==> config.mk <==
export PLATFORM = ihp-sg13g2
export DESIGN_NAME = dcmi_pattern_source
export DESIGN_NICKNAME = d
export VERILOG_FILES = /design/src/rtl/dcmi_pattern_source.sv
export SDC_FILE = /design/constraint.sdc
export NUM_CORES = 1
export LEC_CHECK = 0
export BUFFER_PORTS_ARGS = -buffer_cell sg13g2_buf_2
export CAP_MARGIN = 20
export CELL_PAD_IN_SITES_DETAIL_PLACEMENT = 2
export CELL_PAD_IN_SITES_GLOBAL_PLACEMENT = 2
export CORE_MARGIN = 22
export CORE_UTILIZATION = 37
export CTS_BUF_LIST = sg13g2_buf_8
export DETAILED_ROUTE_END_ITERATION = 12
export GPL_ROUTABILITY_DRIVEN = 0
export MAX_ROUTING_LAYER = Metal4
export PLACE_DENSITY = 0.93
export RECOVER_POWER = 50
export SETUP_SLACK_MARGIN = 0.4
export SLEW_MARGIN = 10
export SYNTH_ARGS = -nofsm -noshare
export SYNTH_HDL_FRONTEND = slang
export SYNTH_SLANG_ARGS = --single-unit
export TNS_END_PERCENT = 20
==> constraint.sdc <==
create_clock -name Clk -period 1.4 [get_ports Clk]
set_input_delay 0.21 -clock Clk [delete_from_list [all_inputs] [get_ports Clk]]
set_output_delay 0.21 -clock Clk [all_outputs]
set_load 0.02 [all_outputs]
==> src/rtl/dcmi_pattern_source.sv <==
// dcmi_pattern_source: burst byte generator feeding a DCMITransmitter.
// On an accepted START it clears the transmitter buffer, writes LEN pattern
// bytes at a fixed pace (GAP_CYCLES idle cycles between writes) and then
// pulses DONE to launch the DCMI transfer. All outputs are registered.
// Optional feature: define DCMI_PATGEN_LFSR_EN to make MODE=1 select an
// 8-bit Galois LFSR pattern (mask 8'hB8); otherwise the incrementing counter
// pattern is always used and MODE is ignored.
module dcmi_pattern_source #(
  parameter int LEN_W      = 16,
  parameter int GAP_CYCLES = 0
) (
  input  logic             Clk,
  input  logic             Rst,
  input  logic             START,
  input  logic [LEN_W-1:0] LEN,
  input  logic [7:0]       SEED,
  input  logic             MODE,
  output logic [7:0]       DO,
  output logic             WR,
  output logic             RST,
  output logic             DONE,
  output logic             BUSY
);

  localparam int GAP_W = (GAP_CYCLES > 1) ? $clog2(GAP_CYCLES) : 1;
  localparam logic [GAP_W-1:0] GAP_LOAD = GAP_W'((GAP_CYCLES > 0) ? GAP_CYCLES - 1 : 0);

  typedef enum logic [2:0] {
    S_IDLE,
    S_CLEAR,
    S_WRITE,
    S_GAP,
    S_LAUNCH
  } state_t;

  state_t           state, state_d;
  logic [LEN_W-1:0] rem_q, rem_d;      // bytes still to be written
  logic [7:0]       pat_q, pat_d;      // next byte to be written
  logic [7:0]       pat_next;
  logic [7:0]       seed_first;
  logic [GAP_W-1:0] gap_q, gap_d;      // idle cycles left in GAP
  logic [7:0]       do_d;
  logic             wr_d, rst_d, done_d, busy_d;
  logic             emit;

`ifdef DCMI_PATGEN_LFSR_EN
  logic             mode_q, mode_d;

  // Advance the pattern: Galois LFSR when MODE was latched high, else counter.
  always_comb begin
    pat_next   = pat_q + 8'd1;
    seed_first = SEED;
    if (mode_q) begin
      pat_next = pat_q[0] ? ((pat_q >> 1) ^ 8'hB8) : (pat_q >> 1);
    end
    // An all-zero LFSR state would lock up, so a zero seed starts at 8'h01.
    if (MODE && (SEED == 8'h00)) begin
      seed_first = 8'h01;
    end
  end
`else
  logic             mode_unused;
  assign mode_unused = MODE;

  // Advance the pattern: incrementing counter, wrapping 8'hFF -> 8'h00.
  always_comb begin
    pat_next   = pat_q + 8'd1;
    seed_first = SEED;
  end
`endif

  // Next-state and next-output decode; outputs are computed one cycle ahead
  // so that the registered outputs line up with the state they belong to.
  always_comb begin
    // NOTE: every signal gets a default first so no path leaves one unassigned, which would infer a latch.
    state_d = state;
    rem_d   = rem_q;
    pat_d   = pat_q;
    gap_d   = gap_q;
    do_d    = DO;
    wr_d    = 1'b0;
    rst_d   = 1'b0;
    done_d  = 1'b0;
    emit    = 1'b0;
`ifdef DCMI_PATGEN_LFSR_EN
    mode_d  = mode_q;
`endif
    case (state)
      S_IDLE: begin
        // START with a zero length is dropped without any outputs.
        if (START && (LEN != '0)) begin
          rem_d   = LEN;
          pat_d   = seed_first;
`ifdef DCMI_PATGEN_LFSR_EN
          mode_d  = MODE;
`endif
          rst_d   = 1'b1;
          state_d = S_CLEAR;
        end
      end
      S_CLEAR: emit = 1'b1;
      S_WRITE: begin
        if (rem_q == '0) begin
          // Last byte just went out: launch immediately, no trailing gap.
          done_d  = 1'b1;
          state_d = S_LAUNCH;
        end else if (GAP_CYCLES > 0) begin
          gap_d   = GAP_LOAD;
          state_d = S_GAP;
        end else begin
          emit = 1'b1;
        end
      end
      S_GAP: begin
        if (gap_q == '0) begin
          emit = 1'b1;
        end else begin
          gap_d = gap_q - GAP_W'(1);
        end
      end
      S_LAUNCH: state_d = S_IDLE;
      default:  state_d = S_IDLE;
    endcase

    if (emit) begin
      wr_d    = 1'b1;
      do_d    = pat_q;
      pat_d   = pat_next;
      rem_d   = rem_q - LEN_W'(1);
      state_d = S_WRITE;
    end

    busy_d = (state_d != S_IDLE);
  end

  // State and output registers; Rst aborts any burst without a DONE.
  always_ff @(posedge Clk) begin
    // NOTE: sequential state uses non-blocking assignments so every register samples pre-edge values.
    if (Rst) begin
      state  <= S_IDLE;
      rem_q  <= '0;
      pat_q  <= 8'h00;
      gap_q  <= '0;
      DO     <= 8'h00;
      WR     <= 1'b0;
      RST    <= 1'b0;
      DONE   <= 1'b0;
      BUSY   <= 1'b0;
`ifdef DCMI_PATGEN_LFSR_EN
      mode_q <= 1'b0;
`endif
    end else begin
      state  <= state_d;
      rem_q  <= rem_d;
      pat_q  <= pat_d;
      gap_q  <= gap_d;
      DO     <= do_d;
      WR     <= wr_d;
      RST    <= rst_d;
      DONE   <= done_d;
      BUSY   <= busy_d;
`ifdef DCMI_PATGEN_LFSR_EN
      mode_q <= mode_d;
`endif
    end
  end

endmodule

==> qor.txt, run 1 <==
Total power -> 3.512 mW
Register area share after synthesis -> 45.69%
Crit start category -> flip-flop
Hold Vio Cnt, Final -> 0
Worst-Skew Late Latency -> 180 ps
Worst slew pin tran -> 341.4 ps
Die Wd -> 148.9 µm
Wire length per cell -> 39.05 µm
Antenna-violating nets left -> 0
Slew Limit Fails -> 0
Placed insts -> 365
Gate Count Post-Synth -> 274
IO Port Bufs -> 38
Mean Syn Cell Area -> 14.87 µm²
Initial Utilization -> 38.16%
CTS tree -> built
Largest net degree at the start of global routing -> 9
Antenna violations before repair -> 0
CTS root buffer -> buf_8
Peak supply drop -> 4.689 mV
Final setup TNS -> -1059 ps
Die area -> 22180 µm²
Run status -> finished, violations left
Crit path kind -> flip-flop to flip-flop
DR iter-0 viols -> 289
Final period util -> 105.9%
Failing checks -> setup timing
Seq cells post-synth -> 38
GRT Resource Usage Total -> 11.86%
Worst EP arrival -> 1530 ps
Die H -> 148.9 µm
Lkg Pwr -> 338.6 nW
Share of cells above drive strength 1 -> 23.51%
Core Util, Final -> 52.91%
Area growth from synthesis to layout -> 38.65%
First-pass GRT wire length -> 20710 µm
Via density per instance -> 7.178
CTS max path bufs -> 2
RSZ-0062 raised after global routing -> yes
# Max-Cap Violations -> 0
CP Max Fanout -> 6
DP Wirelength -> 8745 µm
DRT Wirelength -> 15780 µm
Fmax -> 674.2 MHz
Hold_ws -> 240.5 ps
Fin crit period -> 1483 ps
Final worst slack -> -83.15 ps
Vias in the first global route -> 2803
PwrDens -> 621.6 nW/µm²
Via count -> 2900
DR pass1 iterations -> 5
Final #Nets -> 427
Tap cells -> 0
Post-Syn Area -> 4075 µm²
Most common cell after layout, fill and taps aside -> buf_1
Commonest cells after routing, fill and taps aside -> 46 x buf_1, 38 x tiehi, 36 x buf_2, 35 x dfrbpq_1, 30 x a21oi_1
CP Capture Type -> flip-flop
Core area -> 10680 µm²
Max H-tree Level -> 3
Synth unique cells -> 26
Max transition margin -> 86.38%
DR DRC count -> 0
Clk sinks -> 38
Grt total ovfl -> 0
Ys Warns -> 1
I/O pin cnt -> 40
Final cell count without fillers -> 404
Max-fanout violation count -> 0
Cts bufs inserted -> 9
Clk_skew -> 3.160 ps
HP Class -> input port to flip-flop
Clk pin slew, worst setup/hold paths -> 30 ps
Final setup fails -> 26
N_diodes -> 0
CP required -> 1450 ps
Row cnt -> 27
-- through the flow --
stage / area (µm²) / setup WS [ps]
6_report: 5650 / -83.15
5_1_grt: 5650 / -208.0
4_1_cts: 5401 / 67.97
3_5_place_dp: 4893 / -9.589
3_3_place_gp: 4893 / 54.15
2_1_floorplan: 4445 / 186.5
-- cell usage after synthesis --
cell,instances,area share (%)
a21oi_1,42,9.4
dfrbpq_1,38,46
nand2_1,30,5.3
o21ai_1,21,4.7
a22oi_1,19,5.1
buf_1,15,2.7
nand3_1,15,3.3
nor3_1,13,2.9
inv_1,9,1.2
nand4_1,9,2.4
nor2_1,9,1.6
nor4_1,9,2.4
nor2b_1,6,1.3
a21o_1,5,1.6
buf_2,5,1.1
nand3b_1,5,1.6
and2_1,4,0.89
or4_1,4,1.4
a221oi_1,3,1.1
or3_1,3,0.94
and3_1,2,0.62
and4_1,2,0.71
nor4_2,2,1.1
or2_1,2,0.45
mux2_1,1,0.45
tiehi,1,0.18
-- timing repair --
action,4_1_cts,5_1_grt
gates resized for setup,30,27
hold endpoints to repair,0,0
setup endpoints to repair,38,38
setup buffers,11,12
hold buffers,0,0
pin swaps,11,37
-- state kept, by name, summed over array words and instances (netlist names) --
register	flops
RST	1
DO	8
BUSY	1
pat_q	8
WR	1
state	2
DONE	1
rem_q	16
-- path summary, 6_finish.rpt --
kind	start	endpoint	slack (ps)	depth (start not counted)
worst max-delay path	rem_q[4]	pat_q[3]	-80	7
worst min-delay path	LEN[11]	rem_q[11]	240	3
worst max register to register	rem_q[4]	pat_q[3]	-80	7
worst min register to register	DO[4]	DO[4]	290	2
-- critical path, stage by stage (launching register included) --
cell and delay, ps:
dfrbpq_2 190, or4_1 280, or4_1 220, o21ai_1 200
buf_8 150, buf_8 80, nand4_1 150, nand3b_1 90
-- layer usage --
metal	wire length (µm)	up-vias	global-route usage, %
Metal1	-	1265	-
Metal2	9071	1482	23.99
Metal3	5680	153	11.60
Metal4	1023	0	0.08448
Metal5	0	-	-
-- where the power goes --
part / internal, mW / switching, mW
registers: 1.63 / 0.0891
logic: 0.403 / 0.552
clock network: 0.487 / 0.351
total: 2.52 / 0.992
-- cell families (layout without fill, tap and decap cells) --
group                  after synthesis  in the layout  synth area share, %
AOI/OAI and AO/OA                   90             90                21.71
buffers and inverters               29            122                4.988
muxes                                1              1               0.4453
DFF                                 38             38                45.69
other                                1             38               0.1781
and+or+nand+nor                    115            115                26.99
-- final cells by class --
cell class | count | area (µm²)
clock buffers | 9 | 212.3
repair buffers | 97 | 1018
fillers | 686 | 5030
tie cells | 38 | 275.8
inverters | 9 | 50.80
multi-input cells | 206 | 2188
flip-flops and latches | 38 | 1867
clock inverters | 7 | 38.10
Note: power is estimated with default switching activity, not from simulation.
==> run 2: changes to the inputs <==
--- a/config.mk
+++ b/config.mk
@@ -5,6 +5,7 @@
 export SDC_FILE = /design/constraint.sdc
 export NUM_CORES = 1
 export LEC_CHECK = 0
+export ABC_AREA = 1
 export BUFFER_PORTS_ARGS = -buffer_cell sg13g2_buf_2
 export CAP_MARGIN = 20
 export CELL_PAD_IN_SITES_DETAIL_PLACEMENT = 2
@@ -15,7 +16,7 @@
 export DETAILED_ROUTE_END_ITERATION = 12
 export GPL_ROUTABILITY_DRIVEN = 0
 export MAX_ROUTING_LAYER = Metal4
-export PLACE_DENSITY = 0.93
+export PLACE_DENSITY = 0.94
 export RECOVER_POWER = 50
 export SETUP_SLACK_MARGIN = 0.4
 export SLEW_MARGIN = 10
==> run 2 against run 1 <==
The run still ends with setup timing unresolved. Power grew 0.85%. Synthesized cell count increased by 11%. Die area up 2.6%. First-iteration DRC count shrank 23%. Hold slack improved by 7.3 ps. Area after synthesis is 3.7% higher. Largest cell class unchanged.
==> qor.txt, run 2 <==
Area growth from synthesis to layout -> 41.54%
Die H -> 150.8 µm
Most frequent cells after synthesis -> 77 x nand2_1, 45 x nand3_1, 38 x dfrbpq_1, 34 x a21oi_1, 26 x inv_1
Die area -> 22750 µm²
Row cnt -> 28
HP Class -> input port to flip-flop
Run status -> finished, violations left
Fin crit period -> 2070 ps
CP Capture Type -> flip-flop
CTS root buffer -> buf_8
Grt total ovfl -> 0
Final period util -> 147.9%
Total power -> 3.542 mW
Cts bufs inserted -> 9
# fillers -> 745
Mean Syn Cell Area -> 13.94 µm²
CP Max Fanout -> 3
Slew Limit Fails -> 0
Sw power -> 0.9638 mW
Max-fanout violation count -> 0
Gate Count Post-Synth -> 303
IO Port Bufs -> 38
Via count -> 2753
Final cell count without fillers -> 462
Largest net degree at the start of global routing -> 9
Lkg Pwr -> 358.6 nW
Max transition margin -> 89.77%
Commonest cells after routing, fill and taps aside -> 61 x nand2_1, 57 x buf_1, 47 x buf_2, 45 x nand3_1, 38 x tiehi
Tap cells -> 0
Sw Share -> 27.21%
I/O pin cnt -> 40
Clk pwr share -> 23.9%
Top-count cell post-synth -> nand2_1
Final setup fails -> 36
Max reg flops -> 16
Hold Vio Cnt, Final -> 0
Worst EP arrival -> 2120 ps
Fmax -> 483.1 MHz
# Max-Cap Violations -> 0
Antenna violations before repair -> 0
Seq pwr share -> 48.4%
Regs by FF count -> rem_q: 16 flops, DO: 8 flops, pat_q: 8 flops
Comb pwr share -> 27.7%
DR DRC count -> 0
Hold_ws -> 247.7 ps
RSZ-0062 raised after global routing -> yes
Top_reg_cell synth -> dfrbpq_1
Worst slew pin tran -> 256.5 ps
DP Wirelength -> 8886 µm
Clk sinks -> 38
Wire length per cell -> 33.10 µm
DRT Wirelength -> 15290 µm
CP required -> 1450 ps
Crit path kind -> flip-flop to flip-flop
Most common cell after layout, fill and taps aside -> nand2_1
Max H-tree Level -> 3
Initial Utilization -> 37.45%
Synth unique cells -> 21
Via density per instance -> 5.959
GRT Resource Usage Total -> 12.42%
Final worst slack -> -670.0 ps
Pre-CTS setup slack -> -408.0 ps
Worst-Skew Late Latency -> 180 ps
CTS max path bufs -> 2
Peak supply drop -> 9.834 mV
Post-Syn Area -> 4224 µm²
CP max stage delay -> 190 ps
DR pass1 iterations -> 4
CTS tree -> built
Core Util, Final -> 53.01%
Share of cells above drive strength 1 -> 25.11%
Core area -> 11280 µm²
N_diodes -> 0
Most used cell, CP -> buf_1
Slowest CP cell -> dfrbpq_2
Die Wd -> 150.8 µm
Register area share after synthesis -> 44.07%
Leading area contributor after synthesis -> dfrbpq_1
Placed insts -> 414
Post-synth top area share -> 44.07%
Ys Warns -> 1
Vias in the first global route -> 2916
DR iter-0 viols -> 223
Largest Register -> rem_q
Crit start category -> flip-flop
Clk pin slew, worst setup/hold paths -> 40 ps
Antenna-violating nets left -> 0
PwrDens -> 592.4 nW/µm²
Worst path cell trace -> nor2_2, nand4_1, buf_1, buf_1, buf_1, buf_2, buf_1, buf_1, buf_1, buf_1, buf_1, buf_2, buf_2, buf_1, buf_2, buf_8, o21ai_1, nor2b_2, nand3_1, nand2_1, a21oi_2
Seq cells post-synth -> 38
Failing checks -> setup timing
Top cells by area, synth -> dfrbpq_1 44%, nand2_1 13%, nand3_1 9.7%
Final #Nets -> 485
Clk_skew -> 10.25 ps
First-pass GRT wire length -> 21760 µm
P_int -> 2.578 mW
==> run 2: through the flow <==
step,cell area (µm²),setup TNS (ps)
finish,5978,-18240
global route,5978,-22950
CTS,5759,-11340
detailed placement,5138,-11020
global placement,5138,-3952
floorplan,4494,-11360
==> run 2: worst paths after layout <==
path | start | endpoint | slack (ps) | depth (start not counted)
setup reg to reg | rem_q[1] | rem_q[6] | -670 | 21
setup / recovery | rem_q[1] | rem_q[6] | -670 | 21
hold / removal | Rst | state[0] | 250 | 2
hold reg to reg | DO[7] | DO[7] | 280 | 2
==> run 2: layout make-up <==
class,instances,area (µm²),area share [%]
Tie cell,38,275.8,4.613
Sequential cell,38,1867,31.23
Multi-Input combinational cell,219,2101,35.14
Clock inverter,7,38.10,0.6373
Timing Repair Buffer,125,1339,22.40
Clock buffer,9,212.3,3.551
Inverter,26,145.2,2.428
==> run 2: cell families (layout without fill, tap and decap cells) <==
family	after synthesis	after routing	share of synthesized area, %
and+or+nand+nor	155	155	30.46
other	1	38	0.1718
DFF	38	38	44.07
xor gates and xnor gates	17	17	5.842
AOI/OAI and AO/OA	47	47	10.14
buffers and inverters	45	167	9.321
==> run 2: metal layers <==
| layer | track usage, % | routed length (µm) | part of all wire, % |
|---|---|---|---|
| Metal2 | 26.18 | 8830 | 58 |
| Metal5 | - | 0 | 0 |
| Metal4 | 0.5632 | 1056 | 6.9 |
| Metal3 | 10.97 | 5404 | 35 |
==> run 2: timing repair <==
action / in CTS / in global routing
resized for setup: 34 / 32
setup endpoints to repair: 37 / 38
hold buffers: 0 / 0
setup buffers: 24 / 8
pin swaps: 20 / 21
==> run 2: power groups by stage <==
stage | Sequential (mW) | Combinational, mW | Clock, mW
2_1_floorplan | 1.72 | 0.411 | 0
3_3_place_gp | 1.71 | 0.637 | 0
3_5_place_dp | 1.72 | 0.680 | 0
4_1_cts | 1.71 | 0.815 | 0.830
5_1_grt | 1.72 | 1.06 | 0.899
6_report | 1.71 | 0.981 | 0.847
==> run 2: worst max-delay path, delay by kind of cell, from the launching register on <==
family / cells / cell delay [ps]
flops: 1 / 190
simple gates: 5 / 560
buf+inv: 14 / 1010
compound gates: 2 / 190
